This run uses the ASAP7 PDK with modified .lib files. The gates' delay, capacitance and power values were changed, so the results differ from those of the original ASAP7. The other PDK files (.lef, .gds, wire RC) are unchanged.

File: src/rtl/fifo_pkg.sv
// -----------------------------------------------------------------------------
// fifo_pkg
// Shared constants and helpers for the read-domain FIFO packer.
//   DEF_DSIZE   : default FIFO word width
//   DEF_RATIO   : default number of FIFO words per output beat
//   KEEP_W      : m_keep width for the default configuration
//   lane_cnt_w  : width of a counter that can hold 0..ratio inclusive
// -----------------------------------------------------------------------------
package fifo_pkg;

    localparam int DEF_DSIZE = 8;
    localparam int DEF_RATIO = 4;
    localparam int KEEP_W    = DEF_RATIO;

    // One extra bit over clog2 so the counter can represent "ratio" itself.
    function automatic int lane_cnt_w(input int ratio);
        return $clog2(ratio) + 1;
    endfunction

endpackage

File: src/rtl/fifo_rd_packer_if.sv
// -----------------------------------------------------------------------------
// fifo_rd_packer_if
// Output beat stream of the FIFO read packer.
//   m_valid : beat valid (driven by master)
//   m_ready : sink ready (driven by slave)
//   m_data  : packed beat, lane i = m_data[i*DSIZE +: DSIZE]
//   m_keep  : per-lane valid mask
// Handshake: a beat transfers on a clock edge where m_valid & m_ready. Once
// m_valid is high it stays high, and m_data/m_keep stay stable, until that
// transfer happens; m_ready may change freely and never depends on m_valid.
// -----------------------------------------------------------------------------
interface fifo_rd_packer_if
    import fifo_pkg::*;
#(
    parameter int DSIZE = DEF_DSIZE,
    parameter int RATIO = DEF_RATIO
);

    logic                   m_valid;
    logic                   m_ready;
    logic [DSIZE*RATIO-1:0] m_data;
    logic [RATIO-1:0]       m_keep;

    modport master (
        output m_valid,
        output m_data,
        output m_keep,
        input  m_ready
    );

    modport slave (
        input  m_valid,
        input  m_data,
        input  m_keep,
        output m_ready
    );

endinterface

File: src/rtl/fifo_rd_skid2.sv
// -----------------------------------------------------------------------------
// fifo_rd_skid2
// Two-entry valid/ready buffer. The producer pushes without a ready signal;
// the upstream pop controller guarantees a push never arrives while both
// entries are occupied and no pop happens in the same cycle.
//   clk, rst   : clock, synchronous active-high reset
//   in_valid   : push a word this cycle
//   in_data    : word to push
//   out_valid  : head entry valid (buffer not empty)
//   out_ready  : consumer accepts head this cycle
//   out_data   : head entry, held stable until popped
//   count      : number of occupied entries (0..2)
// -----------------------------------------------------------------------------
module fifo_rd_skid2 #(
    parameter int W = 8
) (
    input  logic         clk,
    input  logic         rst,
    input  logic         in_valid,
    input  logic [W-1:0] in_data,
    output logic         out_valid,
    input  logic         out_ready,
    output logic [W-1:0] out_data,
    output logic [1:0]   count
);

    logic [W-1:0] head_q, head_d;
    logic [W-1:0] tail_q, tail_d;
    logic [1:0]   cnt_q,  cnt_d;
    logic         pop;

    assign pop = (cnt_q != 2'd0) && out_ready;

    always_comb begin
        head_d = head_q;
        tail_d = tail_q;
        cnt_d  = cnt_q;
        case ({in_valid, pop})
            2'b10: begin
                if (cnt_q == 2'd0) begin
                    head_d = in_data;
                    cnt_d  = 2'd1;
                end else if (cnt_q == 2'd1) begin
                    tail_d = in_data;
                    cnt_d  = 2'd2;
                end
            end
            2'b01: begin
                head_d = tail_q;
                cnt_d  = cnt_q - 2'd1;
            end
            2'b11: begin
                // Count is unchanged; the new word lands behind whatever remains.
                if (cnt_q == 2'd1) begin
                    head_d = in_data;
                end else begin
                    head_d = tail_q;
                    tail_d = in_data;
                end
            end
            default: ;
        endcase
    end

    always_ff @(posedge clk) begin
        if (rst) begin
            head_q <= '0;
            tail_q <= '0;
            cnt_q  <= 2'd0;
        end else begin
            head_q <= head_d;
            tail_q <= tail_d;
            cnt_q  <= cnt_d;
        end
    end

    assign out_valid = (cnt_q != 2'd0);
    assign out_data  = head_q;
    assign count     = cnt_q;

endmodule

File: src/rtl/fifo_rd_packer.sv
// -----------------------------------------------------------------------------
// fifo_rd_packer
// Pops DSIZE-bit words from the read side of a dual-clock FIFO (data returns
// one cycle after the pop), packs RATIO consecutive words into one beat with
// the first word in lane 0, and presents beats on a valid/ready stream through
// a 2-entry buffer. Output back-pressure throttles pops; no word is dropped.
//   rclk     : read-domain clock
//   rrst     : synchronous active-high reset
//   rinc     : pop request to the FIFO
//   rdata    : FIFO read data, valid the cycle after an accepted pop
//   rempty   : FIFO empty flag
//   m_if     : output beat stream (master modport)
//   lane_cnt : words currently held in the partial pack register (debug)
// Optional build macro FIFO_RD_PACK_FLUSH_EN: when defined, a partial beat is
// flushed (with a partial m_keep) after FLUSH_CYCLES idle cycles. When not
// defined a partial beat waits for more words and m_keep is always all ones.
// -----------------------------------------------------------------------------
module fifo_rd_packer
    import fifo_pkg::*;
#(
    parameter int DSIZE        = DEF_DSIZE,
    parameter int RATIO        = DEF_RATIO,
    parameter int FLUSH_CYCLES = 16,
    localparam int LCW         = lane_cnt_w(RATIO),
    localparam int BW          = DSIZE * RATIO
) (
    input  logic             rclk,
    input  logic             rrst,
    output logic             rinc,
    input  logic [DSIZE-1:0] rdata,
    input  logic             rempty,
    fifo_rd_packer_if.master m_if,
    output logic [LCW-1:0]   lane_cnt
);

    logic [LCW-1:0]  lane_cnt_q, lane_cnt_d;
    logic            inflight_q, inflight_d;
    logic [BW-1:0]   pack_q,     pack_d;

    logic [1:0]      buf_cnt;
    logic            push_valid;
    logic [BW-1:0]   push_data;
    logic [RATIO-1:0] push_keep;
    logic [BW+RATIO-1:0] buf_out;

    logic [LCW:0]    fill;
    logic            allow;
    logic            pop_acc;
    logic [BW-1:0]   beat;
    logic            last_lane;

    // ---------------- pop controller ----------------
    // With one buffered beat, only pop while the word in hand plus the one in
    // flight cannot complete a beat before the buffer has room again.
    assign fill  = {1'b0, lane_cnt_q} + {{LCW{1'b0}}, inflight_q};
    assign allow = (buf_cnt == 2'd0) ||
                   ((buf_cnt == 2'd1) && (fill < (LCW+1)'(RATIO - 1)));

    assign rinc    = ~rempty & ~rrst & allow;
    assign pop_acc = rinc & ~rempty;

    // ---------------- packing ----------------
    assign last_lane = inflight_q && (lane_cnt_q == LCW'(RATIO - 1));

    always_comb begin
        beat = pack_q;
        if (inflight_q) begin
            beat[int'(lane_cnt_q) * DSIZE +: DSIZE] = rdata;
        end
    end

`ifdef FIFO_RD_PACK_FLUSH_EN
    localparam int IW = $clog2(FLUSH_CYCLES + 1);

    logic [IW-1:0] idle_q, idle_d;
    logic          flush_go;

    // The counter saturates at FLUSH_CYCLES so a flush blocked by a full
    // buffer fires as soon as an entry frees up.
    assign flush_go = (idle_q == IW'(FLUSH_CYCLES)) && !inflight_q &&
                      (lane_cnt_q != '0) && (buf_cnt != 2'd2);

    always_comb begin
        idle_d = idle_q;
        if (pop_acc || flush_go) begin
            idle_d = '0;
        end else if ((lane_cnt_q != '0) && !inflight_q &&
                     (idle_q != IW'(FLUSH_CYCLES))) begin
            idle_d = idle_q + IW'(1);
        end
    end

    always_ff @(posedge rclk) begin
        if (rrst) begin
            idle_q <= '0;
        end else begin
            idle_q <= idle_d;
        end
    end
`else
    logic flush_go;
    assign flush_go = 1'b0;
`endif

    always_comb begin
        pack_d     = beat;
        lane_cnt_d = lane_cnt_q + {{(LCW-1){1'b0}}, inflight_q};
        inflight_d = pop_acc;
        push_valid = 1'b0;
        push_data  = beat;
        push_keep  = '1;
        if (last_lane) begin
            push_valid = 1'b1;
            pack_d     = '0;
            lane_cnt_d = '0;
        end else if (flush_go) begin
            // Flush never coincides with a capture (it requires inflight=0),
            // so pack_q already holds exactly lane_cnt words, rest zero.
            push_valid = 1'b1;
            push_data  = pack_q;
            for (int i = 0; i < RATIO; i++) begin
                push_keep[i] = (i < int'(lane_cnt_q));
            end
            pack_d     = '0;
            lane_cnt_d = '0;
        end
    end

    always_ff @(posedge rclk) begin
        if (rrst) begin
            lane_cnt_q <= '0;
            inflight_q <= 1'b0;
            pack_q     <= '0;
        end else begin
            lane_cnt_q <= lane_cnt_d;
            inflight_q <= inflight_d;
            pack_q     <= pack_d;
        end
    end

    // ---------------- output buffer ----------------
    fifo_rd_skid2 #(
        .W (BW + RATIO)
    ) u_buf (
        .clk       (rclk),
        .rst       (rrst),
        .in_valid  (push_valid),
        .in_data   ({push_keep, push_data}),
        .out_valid (m_if.m_valid),
        .out_ready (m_if.m_ready),
        .out_data  (buf_out),
        .count     (buf_cnt)
    );

    assign m_if.m_keep = buf_out[BW +: RATIO];
    assign m_if.m_data = buf_out[BW-1:0];
    assign lane_cnt    = lane_cnt_q;

endmodule

File: src/flat_wrapper.sv
// flat-port wrapper written by rule: the top's interface ports become plain ports
module fifo_rd_packer_flat import fifo_pkg::*;
#(
    parameter int DSIZE        = DEF_DSIZE,
    parameter int RATIO        = DEF_RATIO,
    parameter int FLUSH_CYCLES = 16,
    localparam int LCW         = lane_cnt_w(RATIO),
    localparam int BW          = DSIZE * RATIO
)
  (rclk, rrst, rinc, rdata, rempty, lane_cnt, m_if_m_valid, m_if_m_data, m_if_m_keep, m_if_m_ready);
  fifo_rd_packer_if #(.DSIZE(DSIZE), .RATIO(RATIO)) m_if_i ();
  input  logic rclk;
  input  logic rrst;
  output logic rinc;
  input  logic [DSIZE-1:0] rdata;
  input  logic rempty;
  output logic [LCW-1:0] lane_cnt;
  output wire logic [$bits(m_if_i.m_valid)-1:0] m_if_m_valid;
  output wire logic [$bits(m_if_i.m_data)-1:0] m_if_m_data;
  output wire logic [$bits(m_if_i.m_keep)-1:0] m_if_m_keep;
  input wire logic [$bits(m_if_i.m_ready)-1:0] m_if_m_ready;
  assign m_if_m_valid = m_if_i.m_valid;
  assign m_if_m_data = m_if_i.m_data;
  assign m_if_m_keep = m_if_i.m_keep;
  assign m_if_i.m_ready = m_if_m_ready;
  fifo_rd_packer #(.DSIZE(DSIZE), .RATIO(RATIO), .FLUSH_CYCLES(FLUSH_CYCLES)) u_core (.rclk(rclk), .rrst(rrst), .rinc(rinc), .rdata(rdata), .rempty(rempty), .m_if(m_if_i), .lane_cnt(lane_cnt));
endmodule
File: config.mk
export PLATFORM = asap7
export DESIGN_NAME = fifo_rd_packer_flat
export DESIGN_NICKNAME = d
export VERILOG_FILES = /design/src/rtl/fifo_pkg.sv /design/src/rtl/fifo_rd_packer_if.sv /design/src/rtl/fifo_rd_skid2.sv /design/src/rtl/fifo_rd_packer.sv /design/src/flat_wrapper.sv
export SDC_FILE = /design/constraint.sdc
export NUM_CORES = 1
export LEC_CHECK = 0
export BUFFER_PORTS_ARGS = -buffer_cell BUFx4_ASAP7_75t_R
export CAP_MARGIN = 20
export CORE_AREA = 0.8 0.8 15.8 16
export CORNER = TC
export DETAILED_ROUTE_END_ITERATION = 7
export DIE_AREA = 0 0 16.6 16.8
export PLACE_DENSITY = 0.55
export SLEW_MARGIN = 20
export SYNTH_ARGS = -nofsm -noshare
export SYNTH_HDL_FRONTEND = slang
export SYNTH_SLANG_ARGS = --single-unit
export TC_NLDM_LIB_FILES = /design/modified/asap7sc7p5t_AO_RVT_TT_nldm_211120.lib /design/modified/asap7sc7p5t_INVBUF_RVT_TT_nldm_220122.lib /design/modified/asap7sc7p5t_OA_RVT_TT_nldm_211120.lib /design/modified/asap7sc7p5t_SIMPLE_RVT_TT_nldm_211120.lib /design/modified/asap7sc7p5t_SEQ_RVT_TT_nldm_220123.lib
File: constraint.sdc
# times in ps, capacitances in fF
create_clock -name rclk -period 310 [get_ports rclk]
set_clock_uncertainty 20 [all_clocks]
set_input_delay 46.5 -clock rclk [delete_from_list [all_inputs] [get_ports rclk]]
set_output_delay 46.5 -clock rclk [all_outputs]
set_load 10 [all_outputs]
File: asap7_excerpts/config.mk
# From asap7/config.mk (excerpt)
# A value set with ?= is a default, which the design's own settings replace.
export DONT_USE_CELLS          = *x1p*_ASAP7* *xp*_ASAP7*
export DONT_USE_CELLS          += SDF* ICG*
export IO_PLACER_H             ?= M4
export IO_PLACER_V             ?= M5
export PLACE_DENSITY ?= 0.60
export MIN_ROUTING_LAYER       ?= M2
export MIN_CLK_ROUTING_LAYER   ?= M4
export MAX_ROUTING_LAYER       ?= M7
File: asap7_excerpts/tech.lef
# From asap7/lef/asap7_tech_1x_201209.lef (excerpt)
LAYER M2
  TYPE ROUTING ;
  DIRECTION HORIZONTAL ;
  WIDTH 0.018 ;
  PITCH 0.045 0.036 ;
END M2
LAYER M3
  TYPE ROUTING ;
  DIRECTION VERTICAL ;
  PITCH 0.036 ;
  WIDTH 0.018 ;
END M3
LAYER M4
  TYPE ROUTING ;
  DIRECTION HORIZONTAL ;
  PITCH 0.048 ;
  WIDTH 0.024 ;
END M4
LAYER M5
  TYPE ROUTING ;
  DIRECTION VERTICAL ;
  PITCH 0.048 ;
  WIDTH 0.024 ;
END M5
LAYER M6
  TYPE ROUTING ;
  DIRECTION HORIZONTAL ;
  PITCH 0.064 ;
  WIDTH 0.032 ;
END M6
LAYER M7
  TYPE ROUTING ;
  DIRECTION VERTICAL ;
  PITCH 0.064 ;
  WIDTH 0.032 ;
  TYPE ROUTING ;
  DIRECTION VERTICAL ;
END M7
# From asap7/lef/asap7sc7p5t_28_R_1x_220121a.lef (excerpt)
SITE asap7sc7p5t
  CLASS CORE ;
  SIZE 0.054 BY 0.270 ;
END asap7sc7p5t
File: asap7_excerpts/setRC.tcl
# From asap7/setRC.tcl (excerpt)
# Resistance in kohm and capacitance in fF, per um of wire. Final timing uses extracted values instead.
set_layer_rc -layer M2 -resistance 4.62311E-02 -capacitance 1.84542E-01
set_layer_rc -layer M3 -resistance 3.63251E-02 -capacitance 1.53955E-01
set_layer_rc -layer M4 -resistance 2.03083E-02 -capacitance 1.89434E-01
set_layer_rc -layer M5 -resistance 1.93005E-02 -capacitance 1.71593E-01
set_layer_rc -layer M6 -resistance 1.18619E-02 -capacitance 1.76146E-01
set_layer_rc -layer M7 -resistance 1.25311E-02 -capacitance 1.47030E-01
set_wire_rc -signal -resistance 3.23151E-02 -capacitance 1.73323E-01
set_wire_rc -clock -resistance 5.13971E-02 -capacitance 1.44549E-01
File: asap7_excerpts/modified/cells.lib
/* Modified .lib (not the original ASAP7 values) */
/* An excerpt, not the whole library; the values are the modified ones that the flow read. Cells:
   for some kinds of gate, the type with the most total area after synthesis of the first run. Some
   cells of the worst setup path after layout of the first run are included. Some of that path's
   arcs have their delay table, with only the index points near the path's slews and loads. The
   other tables are samples, cut to their first index points. Units and nominal conditions, the same
   in each file, are given once. Other cells, attributes and tables are omitted. */
/* /design/modified/asap7sc7p5t_AO_RVT_TT_nldm_211120.lib (modified) */
library (asap7sc7p5t_AO_RVT_TT_nldm_211120) {
  delay_model : table_lookup;
  capacitive_load_unit (1,ff);
  leakage_power_unit : "1pW";
  time_unit : "1ps";
  voltage_unit : "1V";
  input_threshold_pct_fall : 50;
  input_threshold_pct_rise : 50;
  nom_voltage : 0.7;
  output_threshold_pct_fall : 50;
  output_threshold_pct_rise : 50;
  slew_lower_threshold_pct_fall : 10;
  slew_lower_threshold_pct_rise : 10;
  slew_upper_threshold_pct_fall : 90;
  slew_upper_threshold_pct_rise : 90;
  lu_table_template (delay_template_7x7_x1) {
    variable_1 : input_net_transition;
    variable_2 : total_output_net_capacitance;
  }
  cell (AO21x1_ASAP7_75t_R) {
    area : 0.08748;
    pin (Y) {
      direction : output;
      function : "(A1 * A2) + (B)";
      timing () {
        related_pin : "A1";
        timing_sense : positive_unate;
        timing_type : combinational;
        cell_rise (delay_template_7x7_x1) {
          index_1 ("10, 20");
          index_2 ("0.72, 1.44");
          values ( \
            "16.6904, 19.7607", \
            "18.6007, 21.6742" \
          );
        }
      }
      timing () {
        related_pin : "A2";
        timing_sense : positive_unate;
        timing_type : combinational;
        cell_rise (delay_template_7x7_x1) {
          index_1 ("5, 10, 20");
          index_2 ("1.44, 2.88, 5.76");
          values ( \
            "18.6977, 24.2803, 34.978", \
            "20.1101, 25.6963, 36.4032", \
            "22.7903, 28.4005, 39.0971" \
          );
        }
      }
    }
    pin (A1) {
      direction : input;
      capacitance : 0.500422;
    }
    pin (A2) {
      direction : input;
      capacitance : 0.513018;
    }
    pin (B) {
      direction : input;
      capacitance : 0.513663;
    }
  }
  cell (AOI21x1_ASAP7_75t_R) {
    area : 0.11664;
    leakage_power () {
      value : 73.6362;
    }
    pin (Y) {
      direction : output;
      function : "(!A1 * !B) + (!A2 * !B)";
    }
    pin (A1) {
      direction : input;
      capacitance : 1.00127;
    }
    pin (A2) {
      direction : input;
      capacitance : 0.86696;
    }
    pin (B) {
      direction : input;
      capacitance : 1.02093;
    }
  }
}
/* /design/modified/asap7sc7p5t_INVBUF_RVT_TT_nldm_220122.lib (modified) */
library (asap7sc7p5t_INVBUF_RVT_TT_nldm_211120) {
  lu_table_template (delay_template_7x7_x1) {
    variable_1 : input_net_transition;
    variable_2 : total_output_net_capacitance;
  }
  cell (BUFx2_ASAP7_75t_R) {
    area : 0.0729;
    leakage_power () {
      value : 100.955;
    }
    pin (Y) {
      direction : output;
      function : "A";
    }
    pin (A) {
      direction : input;
      capacitance : 0.45948;
    }
  }
  cell (BUFx3_ASAP7_75t_R) {
    area : 0.08748;
    pin (Y) {
      direction : output;
      function : "A";
      timing () {
        related_pin : "A";
        timing_sense : positive_unate;
        timing_type : combinational;
        cell_rise (delay_template_7x7_x1) {
          index_1 ("20, 40, 80");
          index_2 ("2.88, 5.76");
          values ( \
            "20.2658, 23.9953", \
            "24.9814, 28.7733", \
            "31.3797, 35.2067" \
          );
        }
      }
    }
    pin (A) {
      direction : input;
      capacitance : 0.541447;
    }
  }
  cell (BUFx6f_ASAP7_75t_R) {
    area : 0.1458;
    pin (Y) {
      direction : output;
      function : "A";
      timing () {
        related_pin : "A";
        timing_sense : positive_unate;
        timing_type : combinational;
        cell_rise (delay_template_7x7_x1) {
          index_1 ("20, 40");
          index_2 ("2.88, 5.76, 11.52");
          values ( \
            "17.5557, 19.6977, 23.4721", \
            "21.9922, 24.1997, 28.0156" \
          );
        }
      }
    }
    pin (A) {
      direction : input;
      capacitance : 1.03447;
    }
  }
  cell (INVx1_ASAP7_75t_R) {
    area : 0.04374;
    leakage_power () {
      value : 21.4867;
    }
    pin (Y) {
      direction : output;
      function : "!A";
      timing () {
        related_pin : "A";
        timing_sense : negative_unate;
        timing_type : combinational;
        cell_rise (delay_template_7x7_x1) {
          index_1 ("5, 10");
          index_2 ("0.72, 1.44");
          values ( \
            "5.18036, 7.38094", \
            "6.52452, 8.71193" \
          );
        }
      }
    }
    pin (A) {
      direction : input;
      capacitance : 0.644725;
    }
  }
}
/* /design/modified/asap7sc7p5t_OA_RVT_TT_nldm_211120.lib (modified) */
library (asap7sc7p5t_OA_RVT_TT_nldm_211120) {
  lu_table_template (delay_template_7x7_x1) {
    variable_1 : input_net_transition;
    variable_2 : total_output_net_capacitance;
  }
  power_lut_template (power_template_7x7_x1) {
    variable_1 : input_transition_time;
    variable_2 : total_output_net_capacitance;
  }
  cell (OA211x2_ASAP7_75t_R) {
    area : 0.11664;
    leakage_power () {
      value : 87.1453;
    }
    pin (Y) {
      direction : output;
      function : "(A1 * B * C) + (A2 * B * C)";
      timing () {
        related_pin : "A1";
        timing_sense : positive_unate;
        timing_type : combinational;
        cell_rise (delay_template_7x7_x1) {
          index_1 ("5, 10, 20");
          index_2 ("1.44, 2.88");
          values ( \
            "18.4949, 21.4383", \
            "19.4855, 22.4326", \
            "21.6615, 24.5979" \
          );
        }
      }
      internal_power () {
        related_pin : "C";
        when : "(!A1 * A2 * B)";
        rise_power (power_template_7x7_x1) {
          index_1 ("5, 10, 20");
          index_2 ("1.44, 2.88, 5.76");
          values ( \
            "0.302869, 0.312817, 0.325528", \
            "0.299696, 0.309869, 0.323453", \
            "0.297437, 0.306829, 0.319596" \
          );
        }
      }
    }
    pin (A1) {
      direction : input;
      capacitance : 0.546663;
    }
    pin (A2) {
      direction : input;
      capacitance : 0.578937;
    }
    pin (B) {
      direction : input;
      capacitance : 0.441069;
    }
    pin (C) {
      direction : input;
      capacitance : 0.452988;
    }
  }
}
/* /design/modified/asap7sc7p5t_SIMPLE_RVT_TT_nldm_211120.lib (modified) */
library (asap7sc7p5t_SIMPLE_RVT_TT_nldm_211120) {
  lu_table_template (delay_template_7x7_x1) {
    variable_1 : input_net_transition;
    variable_2 : total_output_net_capacitance;
  }
  power_lut_template (power_template_7x7_x1) {
    variable_1 : input_transition_time;
    variable_2 : total_output_net_capacitance;
  }
  cell (AND2x2_ASAP7_75t_R) {
    area : 0.08748;
    leakage_power () {
      value : 76.3909;
    }
    pin (Y) {
      direction : output;
      function : "(A * B)";
    }
    pin (A) {
      direction : input;
      capacitance : 0.420494;
    }
    pin (B) {
      direction : input;
      capacitance : 0.4579;
    }
  }
  cell (AND4x1_ASAP7_75t_R) {
    area : 0.10206;
    pin (Y) {
      direction : output;
      function : "(A * B * C * D)";
      timing () {
        related_pin : "D";
        timing_sense : positive_unate;
        timing_type : combinational;
        cell_rise (delay_template_7x7_x1) {
          index_1 ("10, 20, 40");
          index_2 ("0.72, 1.44");
          values ( \
            "32.6317, 37.0829", \
            "34.2993, 38.7432", \
            "37.0821, 41.5848" \
          );
        }
      }
    }
    pin (A) {
      direction : input;
      capacitance : 0.517319;
    }
    pin (B) {
      direction : input;
      capacitance : 0.480693;
    }
    pin (C) {
      direction : input;
      capacitance : 0.477894;
    }
    pin (D) {
      direction : input;
      capacitance : 0.493968;
    }
  }
  cell (NAND2x1_ASAP7_75t_R) {
    area : 0.08748;
    leakage_power () {
      value : 72.9884;
    }
    pin (Y) {
      direction : output;
      function : "(!A) + (!B)";
      timing () {
        related_pin : "A";
        timing_sense : negative_unate;
        timing_type : combinational;
        cell_rise (delay_template_7x7_x1) {
          index_1 ("5, 10, 20");
          index_2 ("0.72, 1.44, 2.88");
          values ( \
            "7.1602, 9.2055, 13.1947", \
            "8.34382, 10.4563, 14.4322", \
            "10.868, 12.9406, 16.9658" \
          );
        }
      }
      internal_power () {
        related_pin : "B";
        rise_power (power_template_7x7_x1) {
          index_1 ("5, 10, 20");
          index_2 ("0.72, 1.44");
          values ( \
            "0.288904, 0.300396", \
            "0.277538, 0.286542", \
            "0.266294, 0.273145" \
          );
        }
      }
    }
    pin (A) {
      direction : input;
      capacitance : 1.109;
    }
    pin (B) {
      direction : input;
      capacitance : 1.10917;
    }
  }
  cell (NOR2x1_ASAP7_75t_R) {
    area : 0.08748;
    leakage_power () {
      value : 53.3408;
    }
    pin (Y) {
      direction : output;
      function : "(!A * !B)";
      timing () {
        related_pin : "A";
        timing_sense : negative_unate;
        timing_type : combinational;
        cell_rise (delay_template_7x7_x1) {
          index_1 ("5, 10, 20");
          index_2 ("0.72, 1.44");
          values ( \
            "11.8701, 15.4584", \
            "13.7931, 17.4097", \
            "16.8464, 20.8708" \
          );
        }
      }
    }
    pin (A) {
      direction : input;
      capacitance : 1.0314;
    }
    pin (B) {
      direction : input;
      capacitance : 1.0477;
    }
  }
  cell (OR5x1_ASAP7_75t_R) {
    area : 0.11664;
    leakage_power () {
      value : 40.7157;
    }
    pin (Y) {
      direction : output;
      function : "(A) + (B) + (C) + (D) + (E)";
      timing () {
        related_pin : "A";
        timing_sense : positive_unate;
        timing_type : combinational;
        cell_rise (delay_template_7x7_x1) {
          index_1 ("5, 10, 20");
          index_2 ("0.72, 1.44, 2.88");
          values ( \
            "12.5714, 15.0313, 19.549", \
            "13.8874, 16.3278, 20.8323", \
            "16.4027, 18.8249, 23.3128" \
          );
        }
      }
    }
    pin (A) {
      direction : input;
      capacitance : 0.428829;
    }
    pin (B) {
      direction : input;
      capacitance : 0.389824;
    }
    pin (C) {
      direction : input;
      capacitance : 0.388445;
    }
    pin (D) {
      direction : input;
      capacitance : 0.388968;
    }
    pin (E) {
      direction : input;
      capacitance : 0.419934;
    }
  }
  cell (XOR2x2_ASAP7_75t_R) {
    area : 0.16038;
    leakage_power () {
      value : 126.826;
    }
    pin (Y) {
      direction : output;
      function : "(A * !B) + (!A * B)";
      timing () {
        related_pin : "A";
        timing_sense : positive_unate;
        timing_type : combinational;
        when : "!B";
        cell_rise (delay_template_7x7_x1) {
          index_1 ("5, 10, 20");
          index_2 ("1.44, 2.88, 5.76");
          values ( \
            "15.9022, 18.5991, 23.2212", \
            "16.7349, 19.43, 24.052", \
            "18.279, 20.9615, 25.5675" \
          );
        }
      }
    }
    pin (A) {
      direction : input;
      capacitance : 0.837962;
    }
    pin (B) {
      direction : input;
      capacitance : 0.884548;
    }
  }
}
/* /design/modified/asap7sc7p5t_SEQ_RVT_TT_nldm_220123.lib (modified) */
library (asap7sc7p5t_SEQ_RVT_TT_nldm_220123) {
  lu_table_template (delay_template_7x7) {
    variable_1 : input_net_transition;
    variable_2 : total_output_net_capacitance;
  }
  power_lut_template (passive_power_template_7x1) {
    variable_1 : input_transition_time;
  }
  cell (DFFHQNx1_ASAP7_75t_R) {
    area : 0.2916;
    leakage_power () {
      value : 103.382;
    }
    pin (QN) {
      direction : output;
      function : "IQN";
      timing () {
        related_pin : "CLK";
        timing_sense : non_unate;
        timing_type : rising_edge;
        cell_rise (delay_template_7x7) {
          index_1 ("20, 40, 80");
          index_2 ("0.72, 1.44, 2.88");
          values ( \
            "37.3461, 40.8596, 46.5744", \
            "41.2347, 44.7497, 50.4686", \
            "46.5965, 50.0979, 55.8203" \
          );
        }
      }
    }
    pin (CLK) {
      direction : input;
      capacitance : 0.560188;
      internal_power () {
        when : "(!D * !QN)";
        fall_power (passive_power_template_7x1) {
          index_1 ("5, 10");
          values ( \
            "0.941093, 0.935464" \
          );
        }
      }
    }
    pin (D) {
      direction : input;
      capacitance : 0.65941;
    }
    ff (IQN,IQNN) {
      clocked_on : "CLK";
      next_state : "!D";
    }
  }
}
Results with the modified .lib:
Use of the excerpt's cells after synthesis of the first run
Instances and area: DFFHQNx1 (count 110, total area 32.076 µm²); OA211x2 (count 57, total area 6.648 µm²); NAND2x1 (count 63, total area 5.511 µm²); AOI21x1 (count 32, total area 3.732 µm²); INVx1 (count 72, total area 3.149 µm²); AO21x1 (count 31, total area 2.712 µm²); BUFx2 (count 33, total area 2.406 µm²); AND2x2 (count 21, total area 1.837 µm²); NOR2x1 (count 20, total area 1.750 µm²); OR5x1 (count 10, total area 1.166 µm²); AND4x1 (count 11, total area 1.123 µm²); BUFx6f (count 6, total area 0.875 µm²); BUFx3 (count 9, total area 0.787 µm²); XOR2x2 (count 1, total area 0.160 µm²); types not in the excerpt (17) (count 114, total area 13.676 µm²); all cells (count 590, total area 77.609 µm²).

Cell delays on the worst setup path of the routed design of the first run
With extracted wires. A load is pins plus wire; the timer also models wire resistance, so a delay can differ from the table's value at that load.

Kind: register to output. Clock arrival at the launching flip-flop: 62.2 ps.

Arcs: DFFHQNx1 (arc CLK->QN, edges rise->rise, wire delay to the input 0.0 ps, input slew 33.2 ps, load capacitance 2.66 fF, cell delay 48.1 ps); BUFx3 (arc A->Y, edges rise->rise, wire delay to the input 0.3 ps, input slew 25.8 ps, load capacitance 5.32 fF, cell delay 24.5 ps); AO21x1 (arc A1->Y, edges rise->rise, wire delay to the input 0.4 ps, input slew 18.5 ps, load capacitance 0.73 fF, cell delay 18.3 ps); AO21x1 (arc A2->Y, edges rise->rise, wire delay to the input 0.1 ps, input slew 10.4 ps, load capacitance 1.82 fF, cell delay 21.6 ps); AND4x1 (arc D->Y, edges rise->rise, wire delay to the input 0.3 ps, input slew 20.1 ps, load capacitance 1.25 fF, cell delay 37.5 ps); BUFx6f (arc A->Y, edges rise->rise, wire delay to the input 0.1 ps, input slew 21.9 ps, load capacitance 10.19 fF, cell delay 22.4 ps).

Arrival time: 237.1 ps. Data required time: 243.5 ps. Path slack: 6.4 ps.

Results with the modified .lib:
==> flow_metrics.env, run 1 <==
export IMPL_crit_required_ps=244
export IMPL_vias_per_cell=7.52
export IMPL_wl_m3_um=812
export IMPL_start_util_pct=34.3
export IMPL_critPathKind="flip-flop to output port"
export IMPL_synth_cells=590
export IMPL_grt_pass1_wl_mm=2.65
export IMPL_die_y_um=16.8
export IMPL_synth_most_common_cell="DFFHQNx1"
export IMPL_pre_cts_slack_ps=26.3
export IMPL_fin_util_pct=38.4
export IMPL_initialDrtViolationCount=146
export IMPL_holdPathEnd="u_core.inflight_q"
export IMPL_detail_route_antenna_nets=0
export IMPL_holdWs_ps=3.02
export IMPL_max_freq_ghz=3.29
export IMPL_critPathLaunch="u_core.inflight_q"
export IMPL_cts_max_level=3
export IMPL_reg2reg_depth=6
export IMPL_relSlewSlack_pct=58.2
export IMPL_arrival_ps=237
export IMPL_finalHoldViolCount=0
export IMPL_wl_per_cell_um=2.29
export IMPL_tns_ps=0
export IMPL_tritoncts="built"
export IMPL_syn_nets=602
export IMPL_rrSetupSlack_ps=16
export IMPL_clk_pin_slew_ps=33
export IMPL_drv_slew=0
export IMPL_rows=56
export IMPL_min_path_type="primary input to flip-flop"
export IMPL_rsz0062_at_grt="false"
export IMPL_yosysWarningCount=1
export IMPL_ys_types=31
export IMPL_worstReg2RegStart="u_core.lane_cnt[0]"
export IMPL_area_growth_pct=11.8
export IMPL_netlist_top_cells_count="DFFHQNx1, INVx1, NAND2x1"
export IMPL_power_density_nw_per_um2=11800
export IMPL_cts_buffers=9
export IMPL_fin_crit_ps=304
export IMPL_root_buffer="BUFx4"
export IMPL_cts_sinks=110
export IMPL_gr_usage_all_layers_pct=7.49
export IMPL_wl_m2_um=734
export IMPL_maxCapViolations=0
export IMPL_die_x_um=16.6
export IMPL_wl_mm=1.70
export IMPL_ys_async_sr_fraction_pct=0
export IMPL_n_antenna_cell=0
export IMPL_min_period_over_period_pct=97.9
export IMPL_clock_latency_ps=62
export IMPL_netlist_area_leader_share_pct=41.3
export IMPL_drive_above_1_share_pct=35.7
export IMPL_seq_area_frac_synth_pct=41.3
export IMPL_dp_hpwl_mm=1.18
export IMPL_finalSetupViolCount=0
export IMPL_portBuffers=52
export IMPL_ir_drop_uv=3010
export IMPL_wl_m4_um=120
export IMPL_syn_area_per_cell_um2=0.132
export IMPL_netlist_area_um2=77.6
export IMPL_min_path_cells=4
export IMPL_yosys_top_cells_area="DFFHQNx1, OA211x2, NAND2x1"
export IMPL_synth_ff_type="DFFHQNx1"
export IMPL_total_leakage_power_nw=50.2
export IMPL_min_from="rempty"
export IMPL_nets=637
export IMPL_clockBufferDepth=2
export IMPL_dr_pass1_iters=4
export IMPL_status="completed"
export IMPL_synth_largest_area_cell="DFFHQNx1"
export IMPL_route_vias_total=5578
export IMPL_ys_ff_latch=110
export IMPL_worst_pin_slew_ps=134
export IMPL_grt_max_degree=41
export IMPL_cp_start_kind="flip-flop"
export IMPL_ios=53
export IMPL_drc=0
export IMPL_r2r_end="u_core.u_buf.out_data[31]"
export IMPL_setup_ws_ps=6.44
export IMPL_endpoint_kind="output port"
export IMPL_dieArea_um2=279
export IMPL_coreArea_um2=226
export IMPL_cp_max_fo=8
export IMPL_fill_cells=1078
export IMPL_grt_pass1_vias=4974
export IMPL_routabilityCongestion=0.563
export IMPL_overflow=0
## logic make-up (layout without fill, tap and decap cells)
| logic type | Yosys count | count (layout) | synth area share, % |
|---|---|---|---|
| AO/OA/AOI/OAI | 184 | 184 | 27.3 |
| AND/OR/NAND/NOR | 172 | 172 | 21.5 |
| buffers and inverters | 123 | 163 | 9.60 |
| flip-flops | 110 | 110 | 41.3 |
| XOR/XNOR | 1 | 1 | 0.207 |
## cell usage in the layout (no fill, tap or decap), types with 10 or more instances in the layout
cell        n
OA211x2    57
DFFHQNx1  110
OR2x2      13
NAND2x1    63
AOI21x1    32
AO21x1     31
NOR2x1     20
OR5x1      10
AO221x1    21
BUFx4      60
BUFx3      16
AND4x1     11
INVx1      72
AND2x2     21
OA21x2     29
## worst max-delay path by stage
| stage | end | slack (ps) | cells after the start |
|---|---|---|---|
| floorplan | rinc | 40 | 4 |
| global placement | u_core.u_buf.out_data[31] | 32 | 5 |
| detailed placement | u_core.u_buf.out_data[31] | 26 | 5 |
| CTS | rinc | 2 | 5 |
| global route | rinc | 0.06 | 5 |
| finish | rinc | 6 | 5 |
## sequential cells by signal, indices dropped and copies added (netlist names)
name	cells
u_core.u_buf.tail_q	36
u_core.pack_q	32
u_core.u_buf.count	2
u_core.inflight_q	1
u_core.u_buf.out_data	36
u_core.lane_cnt	3
## layer usage
metal	vias to the layer above	global-route usage, %
M6	0	0
M1	2129	-
M2	3136	18.2
M7	-	0
M3	265	14.7
M5	2	1.69
M4	46	1.84
## per-stage QoR
step | power, mW | cells | area (µm²)
2_1_floorplan | 0.775 | 590 | 77.6
3_3_place_gp | 0.788 | 723 | 83.7
3_5_place_dp | 0.789 | 723 | 83.7
4_1_cts | 1.03 | 742 | 86.7
5_1_grt | 1.04 | 742 | 86.8
6_report | 1.02 | 742 | 86.8
## repair_timing
action,4_1_cts,5_1_grt
endpoints found under the setup margin,1,1
setup buffers,2,0
cloned,0,0
gates resized for setup,3,3
hold endpoints to repair,1,0
pin swaps,0,0
hold buffers,1,0
## critical path, stage by stage, from the launching register on
cell and delay, ps:
DFFHQNx1 48, BUFx3 24, AO21x1 18, AO21x1 22, AND4x1 38, BUFx6f 22
## layout make-up
cell class                      instances  area (µm²)  area share [%]
Clock inverter                          6        1.55            1.78
Multi-Input combinational cell        357        38.1            43.9
Tap cell                              112        3.27            3.76
Sequential cell                       110        32.1            37.0
Timing Repair Buffer                   73        7.41            8.54
Clock buffer                           10        1.12            1.29
Inverter                               74        3.27            3.76
## report_power, final
group	switching (mW)	internal (mW)	total [mW]
clock	0.176	0.0884	0.264
combinational	0.0370	0.0252	0.0623
sequential	0.00237	0.694	0.697
No activity file was read; power rests on OpenSTA's default activity.
==> run 2: changes to the inputs <==
--- a/config.mk
+++ b/config.mk
@@ -7,13 +7,15 @@
 export LEC_CHECK = 0
 export BUFFER_PORTS_ARGS = -buffer_cell BUFx4_ASAP7_75t_R
 export CAP_MARGIN = 20
-export CORE_AREA = 0.8 0.8 15.8 16
+export CORE_AREA = 0.8 0.8 16.3 16.5
 export CORNER = TC
 export DETAILED_ROUTE_END_ITERATION = 7
-export DIE_AREA = 0 0 16.6 16.8
+export DIE_AREA = 0 0 17.1 17.3
 export PLACE_DENSITY = 0.55
 export SLEW_MARGIN = 20
 export SYNTH_ARGS = -nofsm -noshare
 export SYNTH_HDL_FRONTEND = slang
+export SYNTH_HIERARCHICAL = 1
+export SYNTH_MINIMUM_KEEP_SIZE = 0
 export SYNTH_SLANG_ARGS = --single-unit
 export TC_NLDM_LIB_FILES = /design/modified/asap7sc7p5t_AO_RVT_TT_nldm_211120.lib /design/modified/asap7sc7p5t_INVBUF_RVT_TT_nldm_220122.lib /design/modified/asap7sc7p5t_OA_RVT_TT_nldm_211120.lib /design/modified/asap7sc7p5t_SIMPLE_RVT_TT_nldm_211120.lib /design/modified/asap7sc7p5t_SEQ_RVT_TT_nldm_220123.lib
Results with the modified .lib:
==> run 2 against run 1 <==
  * Sequential share of layout area decreased by 1.5 points
  * Combinational power increased by 17%
  * Critical endpoint unchanged
  * Clock-buffer cell count decreased by 1
  * Power decreased by 0.91%
  * Maximum frequency increased by 1.1%
  * Non-clock buffer count increased by 8
  * Largest power group unchanged
  * Clock power decreased by 7.6%
  * Wire length increased by 6.9%
  * First-iteration DRC count increased by 18%
  * Largest cell class unchanged
==> flow_metrics.env, run 2 <==
export IMPL_status="completed"
export IMPL_coreArea_um2=242
export IMPL_arrival_ps=234
export IMPL_cts_max_level=3
export IMPL_dp_hpwl_mm=1.23
export IMPL_synth_most_common_cell="INVx1"
export IMPL_initialDrtViolationCount=172
export IMPL_dr_pass1_iters=3
export IMPL_root_buffer="BUFx4"
export IMPL_netlist_area_leader_share_pct=39.0
export IMPL_yosys_top_cells_area="DFFHQNx1, OA211x2, AOI21x1"
export IMPL_wl_m4_um=113
export IMPL_synth_cells=642
export IMPL_cts_buffers=9
export IMPL_n_antenna_cell=0
export IMPL_drive_above_1_share_pct=31.8
export IMPL_gr_usage_all_layers_pct=7.47
export IMPL_netlist_area_um2=82.3
export IMPL_finalHoldViolCount=0
export IMPL_min_path_type="primary input to flip-flop"
export IMPL_final_cell_mix="INVx1, DFFHQNx1, BUFx4, OA211x2, AO21x1"
export IMPL_critPathKind="flip-flop to output port"
export IMPL_power_density_nw_per_um2=11200
export IMPL_wl_mm=1.82
export IMPL_wl_per_cell_um=2.27
export IMPL_tritoncts="built"
export IMPL_nets=693
export IMPL_dieArea_um2=296
export IMPL_route_vias_total=5894
export IMPL_yosysWarningCount=34
export IMPL_rsz0062_at_grt="false"
export IMPL_netlist_top_cells_count="INVx1, DFFHQNx1, OA211x2"
export IMPL_detail_route_antenna_nets=0
export IMPL_ys_types=33
export IMPL_worst_pin_slew_ps=132
export IMPL_fin_util_pct=37.4
export IMPL_cpPeakStageDelay_ps=58
export IMPL_fin_crit_ps=300
export IMPL_grt_pass1_wl_mm=2.85
export IMPL_drv_slew=0
export IMPL_grt_pass1_vias=5423
export IMPL_max_freq_ghz=3.33
export IMPL_ys_async_sr_fraction_pct=0
export IMPL_portBuffers=52
export IMPL_synth_largest_area_cell="DFFHQNx1"
export IMPL_cp_max_fo=16
export IMPL_die_y_um=17.3
export IMPL_cts_sinks=110
export IMPL_relSlewSlack_pct=58.8
export IMPL_total_leakage_power_nw=49.4
export IMPL_crit_chain="BUFx3 -> AO21x1 -> NAND2x1 -> AOI21x1 -> BUFx4"
export IMPL_rows=58
export IMPL_start_util_pct=34.0
export IMPL_maxCapViolations=0
export IMPL_ys_ff_latch=110
export IMPL_syn_area_per_cell_um2=0.128
export IMPL_crit_required_ps=244
export IMPL_cp_slowest_cell="DFFHQNx2"
export IMPL_seq_area_frac_synth_pct=39.0
export IMPL_routabilityCongestion=0.541
export IMPL_area_growth_pct=9.99
export IMPL_clockBufferDepth=2
export IMPL_min_period_over_period_pct=96.8
export IMPL_grt_max_degree=39
export IMPL_wl_m3_um=840
export IMPL_cts_setup_buffers=0
export IMPL_cp_start_kind="flip-flop"
export IMPL_synth_ff_type="DFFHQNx1"
export IMPL_drc=0
export IMPL_overflow=0
export IMPL_endpoint_kind="output port"
export IMPL_tns_ps=0
export IMPL_ios=53
export IMPL_vias_per_cell=7.35
export IMPL_wl_m2_um=828
export IMPL_finalSetupViolCount=0
export IMPL_ir_drop_uv=2950
export IMPL_die_x_um=17.1
export IMPL_layout_commonest_cell="INVx1"
export IMPL_clk_pin_slew_ps=33
export IMPL_clock_latency_ps=62
[run 2: changes by cell type after synthesis, sizes merged, moves of 8 or more]
| cell | before | now |
|---|---|---|
| INV | 74 | 115 |
| BUF | 49 | 60 |
| OA21 | 29 | 18 |
| AOI21 | 32 | 47 |
| AO21 | 31 | 49 |
| AND2 | 21 | 37 |
| OR2 | 13 | 3 |
| AOI211 | 0 | 8 |
| AO221 | 21 | 36 |
| AOI221 | 0 | 11 |
| NAND2 | 63 | 14 |
[run 2: timing repair]
action,4_1_cts,5_1_grt
hold buffers,3,0
endpoints found under the hold margin,3,0
endpoints found under the setup margin,0,1
gates resized for setup,0,1
[run 2: final cells by class]
cell class | instances | area (µm²)
multi-input cells | 356 | 40.0
fillers | 1173 | 151
well taps | 116 | 3.38
tie cells | 8 | 0.350
flip-flops and latches | 110 | 32.1
clock buffers | 9 | 0.919
clock inverters | 7 | 0.904
repair buffers | 81 | 7.86
inverters | 115 | 5.06
[run 2: path summary, 6_finish.rpt]
| path | startpoint | end | slack, ps | cells past startpoint |
|---|---|---|---|---|
| hold reg to reg | u_core/u_buf/tail_q[2] | u_core/u_buf/out_data[2] | 17 | 1 |
| setup reg to reg | u_core/lane_cnt[0] | u_core/u_buf/tail_q[4] | 25 | 8 |
| hold / removal | rrst | u_core/lane_cnt[1] | 14 | 4 |
| setup / recovery | u_core/inflight_q | rinc | 10 | 5 |
[run 2: routing by layer]
layer  global-route usage [%]  share of wire [%]  vias up
M1                          -                  -     2322
M2                       18.7                 45     3278
M3                       14.2                 46      255
M4                       1.70                6.2       39
M5                       1.88                2.0        0
M6                          0                  0        0
M7                          0                  0        -
[run 2: where the power goes]
part / leakage (nW) / internal, mW / switching (mW)
clock: 1.15 / 0.0730 / 0.170
combinational: 37.4 / 0.0308 / 0.0418
sequential: 10.9 / 0.695 / 0.00316
[run 2: cells by family (layout without fill, tap and decap cells)]
family | count (synthesis) | in the layout | share of synthesized area [%]
xor gates and xnor gates | 1 | 1 | 0.195
DFF | 110 | 110 | 39.0
AOI/OAI and AO/OA | 230 | 230 | 33.8
other | 1 | 8 | 0.0531
and+or+nand+nor | 125 | 125 | 14.6
buffers and inverters | 175 | 212 | 12.4
[run 2: critical path, delay by kind of cell (launching register included)]
family	cells	cell delay (ps)
buffers and inverters	2	63
flip-flops	1	58
AND/OR/NAND/NOR	1	12
AO/OA/AOI/OAI	2	36
[run 2: stage by stage]
stage / power (mW) / hold WS (ps) / std cells / area [µm²] / worst slack, ps
2_1_floorplan: 0.789 / 19.8 / 649 / 82.6 / 13.1
3_3_place_gp: 0.800 / 20.4 / 783 / 88.5 / 36.5
3_5_place_dp: 0.801 / 20.8 / 783 / 88.5 / 34.2
4_1_cts: 1.02 / 11.9 / 802 / 90.5 / 7.79
5_1_grt: 1.03 / 12.5 / 802 / 90.6 / 1.28
6_report: 1.01 / 14.0 / 802 / 90.6 / 9.87
==> run 3: changes to the inputs <==
--- a/config.mk
+++ b/config.mk
@@ -7,11 +7,12 @@
 export LEC_CHECK = 0
 export BUFFER_PORTS_ARGS = -buffer_cell BUFx4_ASAP7_75t_R
 export CAP_MARGIN = 20
-export CORE_AREA = 0.8 0.8 16.3 16.5
+export CORE_AREA = 0.8 0.8 13.2 13.4
 export CORNER = TC
 export DETAILED_ROUTE_END_ITERATION = 7
-export DIE_AREA = 0 0 17.1 17.3
-export PLACE_DENSITY = 0.55
+export DIE_AREA = 0 0 14 14.2
+export GPL_TIMING_DRIVEN = 0
+export PLACE_DENSITY = 0.77
 export SLEW_MARGIN = 20
 export SYNTH_ARGS = -nofsm -noshare
 export SYNTH_HDL_FRONTEND = slang
Results with the modified .lib:
==> run 3 against run 2 <==
  * Power increased by 0.55%
  * Wire length decreased by 2.7%
  * Via count increased by 4.9%
  * Maximum frequency increased by 0.37%
  * First-iteration DRC count increased by 2.3%
  * Worst setup slack improved by 1.1 ps
  * Cell count increased by 2.4%
  * Flip-flop and latch count unchanged
  * Clock-buffer cell count increased by 1
==> flow_metrics.env, run 3 (synthesis gave the netlist of run 2 again) <==
export IMPL_detail_route_antenna_nets=0
export IMPL_power_mw=1.02
export IMPL_rows=46
export IMPL_dr_pass1_iters=4
export IMPL_total_leakage_power_nw=54.6
export IMPL_cts_max_level=3
export IMPL_drv_slew=0
export IMPL_holdWs_ps=10.6
export IMPL_fin_crit_ps=299
export IMPL_dp_cells=792
export IMPL_n_antenna_cell=0
export IMPL_placed_cell_area_um2=90.5
export IMPL_clockBufferDepth=2
export IMPL_layout_commonest_cell="INVx1"
export IMPL_status="completed"
export IMPL_nets=736
export IMPL_stdcell_area_um2=93.4
export IMPL_die_x_um=14
export IMPL_cp_max_fo=10
export IMPL_grt_busiest_layer="M2"
export IMPL_tritoncts="built"
export IMPL_grt_util_m2_pct=26.1
export IMPL_dieArea_um2=199
export IMPL_drive_above_1_share_pct=35.8
export IMPL_min_path_type="primary input to flip-flop"
export IMPL_grtUsagem4_pct=2.05
export IMPL_grtUsagem3_pct=23.2
export IMPL_wl_per_cell_um=2.16
export IMPL_cts_sinks=110
export IMPL_routabilityCongestion=0.542
export IMPL_arrival_ps=233
export IMPL_initialDrtViolationCount=176
export IMPL_rsz0062_at_grt="false"
export IMPL_wl_mm=1.77
export IMPL_area_growth_pct=13.5
export IMPL_final_cells=821
export IMPL_ios=53
export IMPL_grt_max_degree=18
export IMPL_fin_util_pct=60.8
export IMPL_start_util_pct=53.6
export IMPL_root_buffer="BUFx4"
export IMPL_finalSetupViolCount=0
export IMPL_cpPeakStageDelay_ps=52
export IMPL_final_cell_mix="INVx1, DFFHQNx1, BUFx4, OA211x2, AO21x1"
export IMPL_route_vias_total=6181
export IMPL_maxCapViolations=0
export IMPL_worst_pin_slew_ps=72.9
export IMPL_finalHoldViolCount=0
export IMPL_drc=0
export IMPL_portBuffers=51
export IMPL_clk_pin_slew_ps=33
export IMPL_critPathKind="flip-flop to output port"
export IMPL_cts_buffers=9
export IMPL_cp_slowest_cell="DFFHQNx1"
export IMPL_fill_cells=827
export IMPL_ir_drop_uv=3250
export IMPL_gr_usage_all_layers_pct=11.2
export IMPL_crit_chain="BUFx6f -> BUFx2 -> AO21x1 -> NAND2x1 -> AOI21x1 -> BUFx4f"
export IMPL_grt_pass1_wl_mm=2.80
export IMPL_coreArea_um2=154
export IMPL_dp_hpwl_mm=1.29
export IMPL_endpoint_kind="output port"
export IMPL_die_y_um=14.2
export IMPL_crit_required_ps=244
export IMPL_cp_start_kind="flip-flop"
export IMPL_relSlewSlack_pct=77.2
export IMPL_vias_per_cell=7.53
export IMPL_max_freq_ghz=3.34
export IMPL_clock_latency_ps=61
export IMPL_overflow=0
export IMPL_power_density_nw_per_um2=10900
export IMPL_grt_pass1_vias=5681
export IMPL_min_period_over_period_pct=96.5
## run 3: metal layers
metal  part of all wire (%)  routed length, µm  vias to the layer above
M7                        0                  0                        -
M6                        0                  0                        0
M5                      2.1                 37                        0
M4                      9.5                169                       42
M3                       49                862                      381
M2                       40                700                     3351
M1                        -                  -                     2407
## run 3: final timing paths
path,start,end,slack [ps],depth (start not counted)
min,m_if_m_ready,u_core/u_buf/out_data[33],11,3
max,u_core/lane_cnt[0],rinc,11,6
max reg2reg,u_core/lane_cnt[0],u_core/u_buf/out_data[29],13,9
min reg2reg,u_core/u_buf/tail_q[18],u_core/u_buf/out_data[18],16,1
## run 3: metrics by stage
step | TNS (ps) | setup slack, ps
after floorplan | 0 | 13.1
after global placement | -358 | -13.2
after detailed placement | -427 | -15.5
after CTS | 0 | 0.375
after global routing | 0 | 3.10
final | 0 | 11.0
## run 3: timing repair
item                       4_1_cts  5_1_grt
hold buffers                     3        0
gates resized for setup          5        3
setup buffers                    4        6
setup endpoints to repair       35       37
hold endpoints to repair         2        0
gates cloned                     1        1
pin swaps                        0        1
## run 3: layout make-up
type	instances	area [µm²]	area share, %
Clock buffer	10	1.12	1.20
Tap cell	92	2.68	2.87
Tie cell	8	0.350	0.375
Multi-Input combinational cell	356	40.0	42.8
Clock inverter	6	0.525	0.562
Inverter	115	5.06	5.42
Sequential cell	110	32.1	34.3
Buffer	58	5.12	5.48
Timing Repair Buffer	66	6.49	6.94
## run 3: where the power goes
group	switching (mW)	leakage, nW	internal, mW
Clock	0.161	1.28	0.0804
Sequential	0.00338	10.9	0.695
Combinational	0.0437	42.5	0.0357
## run 3: worst max-delay path, delay by kind of cell, from the launching register on
kind	cells	cell delay, ps
AO/OA/AOI/OAI	2	35
buffers and inverters	3	71
flip-flops	1	52
AND/OR/NAND/NOR	1	11
